===== src/rtl/cpu_ula_pkg.sv =====
// Shared definitions for the ALU issue block: opcodes, FSM encodings and instruction fields.
// The opcode values are shared with the ALU itself.
package cpu_ula_pkg;

   localparam logic [2:0] OP_NOP  = 3'b000;
   localparam logic [2:0] OP_ADD  = 3'b001;
   localparam logic [2:0] OP_ADDI = 3'b010;
   localparam logic [2:0] OP_SUB  = 3'b011;
   localparam logic [2:0] OP_SUBI = 3'b100;
   localparam logic [2:0] OP_MUL  = 3'b101;

   localparam logic [1:0] ST_IDLE  = 2'd0;
   localparam logic [1:0] ST_ISSUE = 2'd1;
   localparam logic [1:0] ST_WAIT  = 2'd2;
   localparam logic [1:0] ST_WB    = 2'd3;

   localparam int OPC_HI = 15;
   localparam int OPC_LO = 13;
   localparam int RD_HI  = 12;
   localparam int RD_LO  = 10;
   localparam int RS1_HI = 9;
   localparam int RS1_LO = 7;
   localparam int RS2_HI = 2;
   localparam int RS2_LO = 0;
   localparam int IMM_HI = 6;
   localparam int IMM_LO = 0;

   localparam int TIMEOUT_CYCLES_DEF = 15;

   // Opcodes 110/111 are illegal, 000 is NOP; everything else goes to the ALU.
   function automatic logic is_alu_op(input logic [2:0] op);
      return (op != OP_NOP) && !(op[2] && op[1]);
   endfunction

   function automatic logic is_illegal_op(input logic [2:0] op);
      return op[2] && op[1];
   endfunction

endpackage


===== src/rtl/cpu_regfile.sv =====
// 8x16 register file, r0 hard-wired to zero. Two read ports capture on cap_en,
// one write port, plus a combinational debug read.
import cpu_ula_pkg::*;

module cpu_regfile (
   input  logic        clk,
   input  logic        rst,
   input  logic        cap_en,
   input  logic [2:0]  ra1,
   input  logic [2:0]  ra2,
   output logic [15:0] rd1,
   output logic [15:0] rd2,
   input  logic        we,
   input  logic [2:0]  wa,
   input  logic [15:0] wd,
   input  logic [2:0]  dbg_addr,
   output logic [15:0] dbg_data
);

   logic [15:0] mem [8];

   always_ff @(posedge clk or posedge rst) begin
      if (rst) begin
         for (int i = 0; i < 8; i++) mem[i] <= 16'h0000;
      end else if (we && (wa != 3'd0)) begin
         mem[wa] <= wd;
      end
   end

   // mem[0] is never written, so it stays at its reset value of zero.
   always_ff @(posedge clk or posedge rst) begin
      if (rst) begin
         rd1 <= 16'h0000;
         rd2 <= 16'h0000;
      end else if (cap_en) begin
         rd1 <= mem[ra1];
         rd2 <= mem[ra2];
      end
   end

   assign dbg_data = mem[dbg_addr];

endmodule


===== src/rtl/cpu_ula_issue.sv =====
// ALU issue block: accepts an instruction, issues it to the ALU for one cycle,
// waits for done and writes back. Optional WAIT timeout under ULA_TIMEOUT_EN.
import cpu_ula_pkg::*;

module cpu_ula_issue #(
   parameter int TIMEOUT_CYCLES = TIMEOUT_CYCLES_DEF
) (
   input  logic        clk,
   input  logic        rst,
   input  logic        instr_valid,
   output logic        instr_ready,
   input  logic [15:0] instr,
   output logic [2:0]  ula_op_code,
   output logic [15:0] ula_src1,
   output logic [15:0] ula_src2,
   input  logic [15:0] ula_result,
   input  logic        ula_done,
   output logic        wb_valid,
   output logic [2:0]  wb_addr,
   output logic [15:0] wb_data,
   output logic        illegal,
   output logic        timeout_err,
   input  logic [2:0]  dbg_addr,
   output logic [15:0] dbg_data
);

   // Handshake: an instruction transfers on a rising edge where instr_valid && instr_ready.
   logic [1:0]  state;
   logic [2:0]  op_q;
   logic [2:0]  rd_q;
   logic        imm_sel;
   logic [6:0]  imm_q;
   logic [15:0] rd1;
   logic [15:0] rd2;
   logic        accept;
   logic        to_hit;
   logic [2:0]  opcode;

   assign opcode      = instr[OPC_HI:OPC_LO];
   assign instr_ready = (state == ST_IDLE);
   assign accept      = instr_ready && instr_valid;

   cpu_regfile u_rf (
      .clk      (clk),
      .rst      (rst),
      .cap_en   (accept && is_alu_op(opcode)),
      .ra1      (instr[RS1_HI:RS1_LO]),
      .ra2      (instr[RS2_HI:RS2_LO]),
      .rd1      (rd1),
      .rd2      (rd2),
      .we       ((state == ST_WAIT) && ula_done),
      .wa       (rd_q),
      .wd       (ula_result),
      .dbg_addr (dbg_addr),
      .dbg_data (dbg_data)
   );

`ifdef ULA_TIMEOUT_EN
   logic [3:0] wait_cnt;

   assign to_hit = (state == ST_WAIT) && !ula_done && (wait_cnt == 4'(TIMEOUT_CYCLES - 1));

   always_ff @(posedge clk or posedge rst) begin
      if (rst) begin
         wait_cnt    <= 4'd0;
         timeout_err <= 1'b0;
      end else begin
         if (state == ST_ISSUE) wait_cnt <= 4'd0;
         else if (state == ST_WAIT) wait_cnt <= wait_cnt + 4'd1;
         if (to_hit) timeout_err <= 1'b1;
      end
   end
`else
   assign to_hit      = 1'b0;
   assign timeout_err = 1'b0;
`endif

   always_ff @(posedge clk or posedge rst) begin
      if (rst) begin
         state   <= ST_IDLE;
         op_q    <= OP_NOP;
         rd_q    <= 3'd0;
         imm_sel <= 1'b0;
         imm_q   <= 7'd0;
         wb_addr <= 3'd0;
         wb_data <= 16'h0000;
         illegal <= 1'b0;
      end else begin
         illegal <= accept && is_illegal_op(opcode);
         case (state)
            ST_IDLE: begin
               if (accept && is_alu_op(opcode)) begin
                  op_q    <= opcode;
                  rd_q    <= instr[RD_HI:RD_LO];
                  imm_sel <= (opcode == OP_ADDI) || (opcode == OP_SUBI);
                  imm_q   <= instr[IMM_HI:IMM_LO];
                  state   <= ST_ISSUE;
               end
            end
            ST_ISSUE: state <= ST_WAIT;
            ST_WAIT: begin
               if (ula_done) begin
                  wb_addr <= rd_q;
                  wb_data <= ula_result;
                  state   <= ST_WB;
               end else if (to_hit) begin
                  state <= ST_IDLE;
               end
            end
            ST_WB:   state <= ST_IDLE;
            default: state <= ST_IDLE;
         endcase
      end
   end

   // The opcode is only presented in ISSUE so the ALU sees exactly one trigger.
   assign ula_op_code = (state == ST_ISSUE) ? op_q : OP_NOP;
   assign ula_src1    = rd1;
   assign ula_src2    = imm_sel ? {9'b0, imm_q} : rd2;
   assign wb_valid    = (state == ST_WB);

endmodule


===== config.mk =====
export PLATFORM = asap7
export DESIGN_NAME = cpu_ula_issue
export DESIGN_NICKNAME = d
export VERILOG_FILES = /design/src/rtl/cpu_ula_pkg.sv /design/src/rtl/cpu_regfile.sv /design/src/rtl/cpu_ula_issue.sv
export SDC_FILE = /design/constraint.sdc
export NUM_CORES = 1
export LEC_CHECK = 0
export BUFFER_PORTS_ARGS = -buffer_cell BUFx2_ASAP7_75t_R
export CAP_MARGIN = 20
export CORE_ASPECT_RATIO = 1.2
export CORE_MARGIN = 1
export CORE_UTILIZATION = 65
export CORNER = BC
export CTS_CLUSTER_DIAMETER = 8
export DETAILED_ROUTE_END_ITERATION = 7
export GPL_TIMING_DRIVEN = 0
export PLACE_DENSITY = 0.87
export SETUP_SLACK_MARGIN = 40.0
export SKIP_CTS_REPAIR_TIMING = 1
export SYNTH_ARGS = -nofsm -noshare
export SYNTH_HDL_FRONTEND = slang
export SYNTH_HIERARCHICAL = 1
export SYNTH_MINIMUM_KEEP_SIZE = 0
export SYNTH_SLANG_ARGS = --single-unit

===== constraint.sdc =====
# times in ps, capacitances in fF
create_clock -name clk -period 460 [get_ports clk]
set_input_delay 23 -clock clk [delete_from_list [all_inputs] [get_ports clk]]
set_output_delay 23 -clock clk [all_outputs]
set_load 2 [all_outputs]

==> metrics.txt, run 1 <==
final hold vios 0; die area 324 sq um; HP Start ula_result[13]; Ports 113; Worst R2R Setup Slack 185 ps; H-Tree Depth 4; number of global-route vias before repair 11300; Starting Density 0.661; Worst Hold Class in -> reg; max_cap viols 0; Final setup viols 0; Slew @ Worst Pin 136 ps; total CTS buffers 17; Setup Skew 4.11 ps; sequential share of the synthesized area 0.410; count leader, synth NAND2x1; post-synthesis cell count 1243; vias per std cell 7.67; core area 252 sq um; Post-Syn Area per Cell 0.134 sq um; Synth-to-Final Area Change 19.2%; area leader, netlist DFFASRHQNx1; CTS Root Cell BUFx4; Ys Warns 33; Critical Path Fanout Max 10; DR DRC count 0; RSZ-0062 raised after global routing no; Max Slew Vio Count 0; worst setup path class reg -> reg; Storage cell area 68.2 sq um; Crit. End Element register; fillcell total 1217; via count 13600; Hold EP wb_data[13]$_DFFE_PP0P_; Avg WL per Cell 2.56 microns; synth unique cells 34; hpwl dp 3500 microns; CP top delay family buffers and inverters; worst-path cell chain BUFx6f > NAND3x2 > OR3x1 > BUFx6f > INVx1 > BUFx6f > INVx2 > OR2x2 > BUFx3 > AO221x1 > OA211x2; hold_ws 1.47 ps; Cell Area, Synth 166 sq um; Final ANT Viol Nets 0; highest-delay cell along the critical path DFFASRHQNx1; overall routed net length 4540 microns; die width 16.6 microns; Multi-input gate area 80.9 sq um; Async S/R FF share, synth 1.00; Highest Clock Rate 3.63 GHz; Clock transition at path regs 14 ps; Reg2Reg Depth 11; CP Data Required Time 518 ps; dominant synthesized flop cell DFFASRHQNx1; Worst-Skew Late Latency 65 ps; Max VDD drop 4.92 mV; hold path depth 5; Crit Reg-Reg Endpoint u_rf/rd2[3]$_DFFE_PP0P_; Clock Sinks 180; DIE HEIGHT 19.5 microns; first-pass GRT wire length 6400 microns; number of register bits inferred by synthesis 180; Final nets 1673; TNS Setup 0 ps; relative slew slack 0.574; share of the synthesized area in the top cell type 0.410; most numerous cell on the critical path BUFx6f; FP Rows 64; largest net degree at the start of global routing 66; Worst setup SP type register; ratio of cells with drive above 1 in the final layout 0.405; crit path DAT 334 ps; LEAKAGE 106 nW; worst r2r src state[1]$_DFFE_PP0P_; final worst path period need 275 ps; clk buf depth 2; critical path's largest stage delay 43 ps; WP buf/inv 6; run status completed; CTS tree built; GRT overflow 0; ANT cells 0; commonest cells in the netlist NAND2x1 (262), DFFASRHQNx1 (180), INVx1 (165); global-route usage over all layers 0.160; Pre-antenna DRT Iters 5; P per Cell Area 16700 mW/mm^2; Final period util 0.598; initial DRC count 548; PortBufs 107; top cells by area, synth DFFASRHQNx1 (41%), NAND2x1 (14%), OA211x2 (10%); gpl congestion 0.654
## cell type report
cell class	instances	share of cell area
Multi-Input combinational cell	792	0.408
Sequential cell	180	0.344
Timing Repair Buffer	194	0.0747
Buffer	97	0.0486
Tie cell	181	0.0399
Inverter	171	0.0384
Clock buffer	22	0.0207
Tap cell	128	0.0188
Clock inverter	10	0.00735
## routing by layer
layer / part of all wire / wire length, microns / track usage / up-vias
M1: - / - / - / 4804
M2: 0.29 / 1330 / 0.357 / 7248
M3: 0.51 / 2310 / 0.337 / 1390
M4: 0.15 / 699 / 0.0389 / 167
M5: 0.045 / 206 / 0.0478 / 0
M6: 0 / 0 / 0 / 0
M7: 0 / 0 / 0 / -
## tightest hold or removal path, stage by stage
cell and delay, ps:
BUFx2 10, BUFx2 14, INVx1 5, AND4x1 19, AOI21x1 6
## cell usage in the layout (no fill, tap or decap), types with 3 or more instances in the layout
master / n
BUFx4f: 4
INVx1: 164
INVx2: 5
OA211x2: 143
OR3x1: 52
AO31x2: 5
BUFx6f: 15
BUFx2: 254
BUFx3: 11
TIEHIx1: 180
AND3x1: 10
BUFx12f: 7
AO221x1: 32
DFFASRHQNx1: 180
NAND2x1: 262
OR2x2: 3
INVx5: 6
AND2x2: 17
AOI221x1: 5
BUFx10: 16
AOI22x1: 6
OA21x2: 162
AOI21x1: 21
AO21x1: 26
AND4x1: 19
NOR2x1: 19
## registers in the layout (all words and copies together) (netlist names)
register  flops
illegal       1
imm_q         7
imm_sel       1
op_q          3
rd_q          3
state         2
u_rf/mem    112
u_rf/rd1     16
u_rf/rd2     16
wb_addr       3
wb_data      16
## worst max path at each step
stage / startpoint / to / cells after the start
after global routing: state[0]$_DFFE_PP0P_ / u_rf/mem[69]$_DFFE_PP0P_ / 10
after detailed placement: state[0]$_DFFE_PP0P_ / u_rf/mem[68]$_DFFE_PP0P_ / 10
after global placement: rst / u_rf/rd1[4]$_DFFE_PP0P_ / 2
final: state[1]$_DFFE_PP0P_ / u_rf/rd2[3]$_DFFE_PP0P_ / 11
after floorplan: rst / u_rf/mem[0]$_DFFE_PP0P_ / 1
after CTS: state[0]$_DFFE_PP0P_ / u_rf/mem[69]$_DFFE_PP0P_ / 10
## cells by family after synthesis
logic type	share of synthesized area
and+or+nand+nor	0.210
DFF	0.410
buffers and inverters	0.103
other	0.000788
AOI/OAI and AO/OA	0.274
xor gates and xnor gates	0.00193
## report_power, final
part,total [W],internal [W],switching [W]
Combinational,0.00150,0.000795,0.000701
Clock,0.000504,0.000262,0.000242
Sequential,0.00132,0.00102,0.000302
Total,0.00332,0.00207,0.00124
## through the flow
stage | instance area, sq um | power [W] | setup slack (ps) | util | instances
after floorplan | 174 | 0.00245 | 168 | - | 1421
after global placement | 186 | 0.00275 | 89.9 | 0.737 | 1656
after detailed placement | 186 | 0.00276 | 194 | 0.740 | 1658
after CTS | 192 | 0.00326 | 190 | 0.762 | 1690
after global routing | 198 | 0.00340 | 178 | 0.787 | 1775
final | 198 | 0.00332 | 185 | 0.787 | 1775
No activity file was read; power rests on OpenSTA's default activity.
==> run 2, diff against run 1 <==
--- a/config.mk
+++ b/config.mk
@@ -5,16 +5,17 @@
 export SDC_FILE = /design/constraint.sdc
 export NUM_CORES = 1
 export LEC_CHECK = 0
+export ABC_AREA = 1
 export BUFFER_PORTS_ARGS = -buffer_cell BUFx2_ASAP7_75t_R
 export CAP_MARGIN = 20
 export CORE_ASPECT_RATIO = 1.2
 export CORE_MARGIN = 1
-export CORE_UTILIZATION = 65
+export CORE_UTILIZATION = 61
 export CORNER = BC
 export CTS_CLUSTER_DIAMETER = 8
 export DETAILED_ROUTE_END_ITERATION = 7
 export GPL_TIMING_DRIVEN = 0
-export PLACE_DENSITY = 0.87
+export PLACE_DENSITY = 0.82
 export SETUP_SLACK_MARGIN = 40.0
 export SKIP_CTS_REPAIR_TIMING = 1
 export SYNTH_ARGS = -nofsm -noshare
==> constraint.sdc (replaced) <==
# times in ps, capacitances in fF
create_clock -name clk -period 260 [get_ports clk]
set_input_delay 13 -clock clk [delete_from_list [all_inputs] [get_ports clk]]
set_output_delay 13 -clock clk [all_outputs]
set_load 2 [all_outputs]
==> run 2 against run 1 <==
Critical path depth fell by 1. First-iteration DRC count down 43%. Worst hold slack better by 0.085 ps. Worst setup slack got worse by 160 ps. Combinational power rose by 110%. Critical path type unchanged.
==> metrics.txt, run 2 <==
clk buf depth 2 (unchanged); gpl congestion 0.639 (was 0.654); M2 wire length 1480 microns (was 1330 microns); HP Start instr[7] (was ula_result[13]); Pre-antenna DRT Iters 4 (was 5); CP Data Required Time 318 ps (was 518 ps); Final period util 0.897 (was 0.598); crit path DAT 292 ps (was 334 ps); total CTS buffers 17 (unchanged); number of global-route vias before repair 12700 (was 11300); wire length on M4 634 microns (was 699 microns); synth unique cells 27 (was 34); count leader, synth NAND2x1 (unchanged); core area 302 sq um (was 252 sq um); Avg WL per Cell 2.43 microns (was 2.56 microns); worst setup path class reg -> reg (unchanged); RSZ-0062 raised after global routing yes (was no); Critical Path Fanout Max 8 (was 10); M3 wire len 2880 microns (was 2310 microns); FP Rows 70 (was 64); most frequent cells in the layout BUFx2 (260), NAND2x1 (208), NOR2x1 (198) (was NAND2x1 (262), BUFx2 (254), DFFASRHQNx1 (180), TIEHIx1 (180), INVx1 (164)); dominant synthesized flop cell DFFASRHQNx1 (unchanged); commonest cells in the netlist NAND2x1 (208), NOR2x1 (207), INVx1 (191) (was NAND2x1 (262), DFFASRHQNx1 (180), INVx1 (165)); final hold vios 0 (unchanged); Max Slew Vio Count 0 (unchanged); Final ANT Viol Nets 0 (unchanged); TNS Setup 0 ps (unchanged); fillcell total 1469 (was 1217); top cells by area, synth DFFASRHQNx1 (36%), OAI21x1 (12%), NAND2x1 (9.7%) (was DFFASRHQNx1 (41%), NAND2x1 (14%), OA211x2 (10%)); run status completed (unchanged); GRT overflow 0 (unchanged); Worst-Skew Late Latency 66 ps (was 65 ps); Final nets 2002 (was 1673); Starting Density 0.623 (was 0.661); Ports 113 (unchanged); ANT cells 0 (unchanged); Final setup viols 0 (unchanged); ratio of cells with drive above 1 in the final layout 0.267 (was 0.405); Clock Sinks 180 (unchanged); Async S/R FF share, synth 1.00 (unchanged); post-synthesis cell count 1501 (was 1243); area leader, netlist DFFASRHQNx1 (unchanged); share of the synthesized area in the top cell type 0.363 (was 0.410); Setup Skew 5.61 ps (was 4.11 ps); Largest Register u_rf/mem (unchanged); Synth-to-Final Area Change 20.9% (was 19.2%); final worst path period need 233 ps (was 275 ps); worst r2r src state[0]$_DFFE_PP0P_ (was state[1]$_DFFE_PP0P_); max FFs per register 112 (unchanged); Slew @ Worst Pin 147 ps (was 136 ps); global-route usage over all layers 0.145 (was 0.160); max_cap viols 0 (unchanged); hpwl dp 3820 microns (was 3500 microns); Ys Warns 33 (unchanged); DR DRC count 0 (unchanged); relative slew slack 0.540 (was 0.574); initial DRC count 315 (was 548); Cell Area, Synth 188 sq um (was 166 sq um); Max VDD drop 8.01 mV (was 4.92 mV); die area 383 sq um (was 324 sq um); Clock transition at path regs 15 ps (was 14 ps); LEAKAGE 121 nW (was 106 nW); overall routed net length 5150 microns (was 4540 microns); number of register bits inferred by synthesis 180 (unchanged); Post-Syn Area per Cell 0.125 sq um (was 0.134 sq um); PortBufs 106 (was 107); CP startpoint state[0]$_DFFE_PP0P_ (was state[1]$_DFFE_PP0P_); die width 18.0 microns (was 16.6 microns); Worst Hold Class in -> reg (unchanged); commonest non-fill, non-tap cell in the layout BUFx2 (was NAND2x1); CTS tree built (unchanged); DIE HEIGHT 21.2 microns (was 19.5 microns); Worst setup SP type register (unchanged); Highest Clock Rate 4.29 GHz (was 3.63 GHz); Crit. End Element register (unchanged); via count 15200 (was 13600); sequential share of the synthesized area 0.363 (was 0.410); vias per std cell 7.20 (was 7.67); largest net degree at the start of global routing 54 (was 66); CTS Root Cell BUFx4 (unchanged); first-pass GRT wire length 6890 microns (was 6400 microns); Util after Layout 0.753 (was 0.787); H-Tree Depth 4 (unchanged); P per Cell Area 27100 mW/mm^2 (was 16700 mW/mm^2)
==> run 2: changes by cell type after synthesis, sizes merged, moves of 32 or more <==
cell	change
OAI21	+190
OA21	-146
AND2	+44
NOR2	+191
OR3	-53
AO221	-32
AO21	+129
OA211	-143
AOI21	+77
==> run 2: stage by stage <==
stage | setup WS, ps | instances | hold slack [ps] | instance area [sq um] | total power [W]
after CTS | 6.02 | 1959 | -39.1 | 214 | 0.00591
after detailed placement | 10.2 | 1927 | 31.1 | 208 | 0.00502
final | 26.7 | 2116 | 1.56 | 228 | 0.00617
after global routing | 23.4 | 2116 | 0.0918 | 228 | 0.00633
after global placement | 12.3 | 1925 | 30.8 | 208 | 0.00498
after floorplan | 34.2 | 1679 | 16.7 | 196 | 0.00449
==> run 2: path summary, 6_finish.rpt <==
kind	endpoint	slack [ps]	cells after the start
max reg2reg	u_rf/mem[23]$_DFFE_PP0P_	27	10
min reg2reg	u_rf/rd2[7]$_DFFE_PP0P_	46	3
max	u_rf/mem[23]$_DFFE_PP0P_	27	10
min in group asynchronous	u_rf/rd1[1]$_DFFE_PP0P_	6	5
min	u_rf/rd1[9]$_DFFE_PP0P_	2	7
max in group asynchronous	u_rf/mem[23]$_DFFE_PP0P_	173	6
==> run 2: cell families (layout without fill, tap and decap cells) <==
kind of cell / Yosys count / count (layout) / synth area share
AND/OR/NAND/NOR: 555 / 555 / 0.272
buffers and inverters: 304 / 601 / 0.106
other: 3 / 181 / 0.000697
flip-flops: 180 / 180 / 0.363
AO/OA/AOI/OAI: 459 / 459 / 0.259
==> run 2: where the power goes <==
| part | total, W | internal [W] | leakage, nW | switching [W] |
|---|---|---|---|---|
| sequential | 0.00207 | 0.00175 | 20.3 | 0.000319 |
| combinational | 0.00320 | 0.00130 | 96.1 | 0.00190 |
| clock | 0.000904 | 0.000489 | 4.74 | 0.000415 |
| total | 0.00617 | 0.00354 | 121 | 0.00263 |
==> run 2: cell type report <==
class / count / area, sq um / share of cell area
Buffer: 102 / 11.4 / 0.0503
Timing Repair Buffer: 265 / 21.0 / 0.0920
Tie cell: 181 / 7.92 / 0.0348
Clock buffer: 22 / 4.36 / 0.0192
Tap cell: 140 / 4.08 / 0.0179
Clock inverter: 10 / 0.846 / 0.00372
Multi-Input combinational cell: 1014 / 101 / 0.442
Sequential cell: 180 / 68.2 / 0.300
Inverter: 202 / 9.27 / 0.0407
==> run 2: worst max-delay path: stages (launching register included) <==
cell and delay (ps):
DFFASRHQNx1 56, INVx2 15, NOR2x2 13, NAND2x2 18, INVx2 12, INVx2 11
NOR2x2 15, NAND2x2 28, BUFx6f 23, NOR2x1 8, AO21x1 18
==> run 2: per-layer routing <==
metal	vias to the layer above	GRT usage
M1	5461	-
M2	8276	0.312
M3	1354	0.328
M4	152	0.0313
M5	2	0.0327
M6	0	0
M7	-	0
==> run 3, diff against run 2 <==
--- a/config.mk
+++ b/config.mk
@@ -9,7 +9,7 @@
 export BUFFER_PORTS_ARGS = -buffer_cell BUFx2_ASAP7_75t_R
 export CAP_MARGIN = 20
 export CORE_ASPECT_RATIO = 1.2
-export CORE_MARGIN = 1
+export CORE_MARGIN = 1.5
 export CORE_UTILIZATION = 61
 export CORNER = BC
 export CTS_CLUSTER_DIAMETER = 8
==> run 3 against run 2 <==
Wire length decreased by 0.39%. Fmax rose by 5.2%. Sequential power hardly changed. Global-route usage decreased by 1.3 points. Non-clock buffer count fell by 12. Critical path type unchanged. Worst setup slack gained 11 ps. Sequential share of layout area grew 0.25 points. Final area is 0.83% lower.
==> metrics.txt, run 3 (synthesized netlist as in run 2, its figures left out) <==
P per Cell Area 27100 mW/mm^2 (about the same); FP Rows 70 (unchanged); Starting Density 0.623 (unchanged); Max Slew Vio Count 0 (unchanged); wire length on M4 709 microns (was 634 microns); critical path's largest stage delay 49 ps (was 56 ps); Max VDD drop 8.74 mV (was 8.01 mV); DR DRC count 0 (unchanged); run status completed (unchanged); first-pass GRT wire length 7060 microns (was 6890 microns); initial DRC count 337 (was 315); crit path DAT 281 ps (was 292 ps); Synth-to-Final Area Change 19.9% (was 20.9%); Crit Reg-Reg Endpoint u_rf/mem[50]$_DFFE_PP0P_ (was u_rf/mem[23]$_DFFE_PP0P_); number of global-route vias before repair 12700 (about the same); worst-path cell chain INVx2 > NOR2x2 > NAND2x2 > INVx2 > INVx2 > NOR2x2 > NAND2x2 > BUFx6f > NOR2x1 > AO21x1 (unchanged); GRT overflow 0 (unchanged); worst setup path class reg -> reg (unchanged); Reg2Reg Depth 10 (unchanged); Largest Register u_rf/mem (unchanged); clk buf depth 2 (unchanged); Ports 113 (unchanged); Worst Hold Class in -> reg (unchanged); H-Tree Depth 4 (unchanged); global-route usage over all layers 0.132 (was 0.145); most numerous cell on the critical path INVx2 (unchanged); ANT cells 0 (unchanged); TNS Setup 0 ps (unchanged); M3 wire len 2850 microns (was 2880 microns); CTS Root Cell BUFx4 (unchanged); worst r2r src state[0]$_DFFE_PP0P_ (unchanged); Final nets 1990 (was 2002); final hold vios 0 (unchanged); total CTS buffers 17 (unchanged); max_cap viols 0 (unchanged); Slew @ Worst Pin 125 ps (was 147 ps); Worst R2R Setup Slack 38 ps (was 27 ps); DIE HEIGHT 22.2 microns (was 21.2 microns); Setup crit end u_rf/mem[50]$_DFFE_PP0P_ (was u_rf/mem[23]$_DFFE_PP0P_); highest-delay cell along the critical path DFFASRHQNx1 (unchanged); vias per std cell 7.11 (was 7.20); CP Data Required Time 319 ps (was 318 ps); Highest Clock Rate 4.51 GHz (was 4.29 GHz); LEAKAGE 118 nW (was 121 nW); relative slew slack 0.610 (was 0.540); overall routed net length 5130 microns (was 5150 microns); PortBufs 106 (unchanged); die area 423 sq um (was 383 sq um); CTS tree built (unchanged); Critical Path Fanout Max 10 (was 8); Clock Sinks 180 (unchanged); via count 15000 (was 15200); RSZ-0062 raised after global routing no (was yes); Final period util 0.853 (was 0.897); Worst-Skew Late Latency 66 ps (about the same); M2 wire length 1460 microns (was 1480 microns); Worst setup SP type register (unchanged); final worst path period need 222 ps (was 233 ps); max FFs per register 112 (unchanged); Final ANT Viol Nets 0 (unchanged); largest net degree at the start of global routing 56 (was 54); hpwl dp 3890 microns (was 3820 microns); CP top delay family simple AND/OR/NAND/NOR gates (unchanged); hold_ws 3.04 ps (was 1.56 ps); Total Power 0.00612 W (was 0.00617 W); fillcell total 1459 (was 1469); Final setup viols 0 (unchanged); core area 302 sq um (unchanged); most frequent cells in the layout BUFx2 (260), NAND2x1 (208), NOR2x1 (207) (was BUFx2 (260), NAND2x1 (208), NOR2x1 (198)); CP startpoint state[0]$_DFFE_PP0P_ (unchanged); WP buf/inv 4 (unchanged); Levels on crit path 10 (unchanged); commonest non-fill, non-tap cell in the layout BUFx2 (unchanged); Clock transition at path regs 14 ps (was 15 ps); die width 19.0 microns (was 18.0 microns); gpl congestion 0.614 (was 0.639); Pre-antenna DRT Iters 4 (unchanged); Crit. End Element register (unchanged); Setup Skew 4.81 ps (was 5.61 ps); Avg WL per Cell 2.44 microns (was 2.43 microns); ratio of cells with drive above 1 in the final layout 0.258 (was 0.267)
[run 3: cell types whose count changed in the layout (fill, tap and decap cells not counted), moves of 3 or more]
cell    before  now
BUFx3       54   50
BUFx6f      29   25
BUFx8        3    0
INVx3        8    3
INVx4        1    6
NOR2x1     198  207
NOR2x2      13    4
[run 3: per-stage QoR]
| stage | setup WS, ps | instance area, sq um | util | cells |
|---|---|---|---|---|
| 6_report | 38.1 | 226 | 0.747 | 2103 |
| 5_1_grt | 34.5 | 226 | 0.747 | 2103 |
| 2_1_floorplan | 34.2 | 196 | - | 1679 |
| 3_3_place_gp | 11.6 | 208 | 0.688 | 1925 |
| 4_1_cts | 3.51 | 214 | 0.708 | 1959 |
| 3_5_place_dp | 7.70 | 209 | 0.691 | 1928 |
[run 3: where the power goes]
group / total, W / internal, W / switching (W)
combinational: 0.00317 / 0.00128 / 0.00189
sequential: 0.00206 / 0.00175 / 0.000313
clock: 0.000892 / 0.000473 / 0.000419
[run 3: worst min-delay path by stage]
stage                        start                       end  cells after the start
after floorplan           instr[3]      imm_q[3]$_DFFE_PP0P_                      2
after global placement    instr[3]      imm_q[3]$_DFFE_PP0P_                      3
after detailed placement       rst  u_rf/mem[65]$_DFFE_PP0P_                      2
after CTS                      rst  u_rf/mem[65]$_DFFE_PP0P_                      2
after global routing      instr[8]  u_rf/rd1[12]$_DFFE_PP0P_                      5
final                     instr[8]  u_rf/rd1[12]$_DFFE_PP0P_                      5
[run 3: layout make-up]
| type | instances | area, sq um | share of cell area |
|---|---|---|---|
| Sequential cell | 180 | 68.2 | 0.302 |
| Buffer | 102 | 11.2 | 0.0498 |
| Tap cell | 140 | 4.08 | 0.0181 |
| Timing Repair Buffer | 253 | 19.8 | 0.0875 |
| Multi-Input combinational cell | 1014 | 100 | 0.443 |
| Clock buffer | 22 | 4.21 | 0.0187 |
| Inverter | 202 | 9.29 | 0.0411 |
| Clock inverter | 9 | 1.02 | 0.00452 |
| Tie cell | 181 | 7.92 | 0.0351 |
[run 3: routing by layer]
layer	GRT usage	share of wire	vias to the layer above
M1	-	-	5436
M2	0.281	0.28	8073
M3	0.294	0.55	1331
M4	0.0362	0.14	120
M5	0.0295	0.024	0
M6	0	0	0
M7	0	0	-
[run 3: worst min-delay path, stage by stage]
cell	delay, ps
BUFx2	15
NAND2x2	21
OAI21x1	11
OAI21x1	10
OAI21x1	6
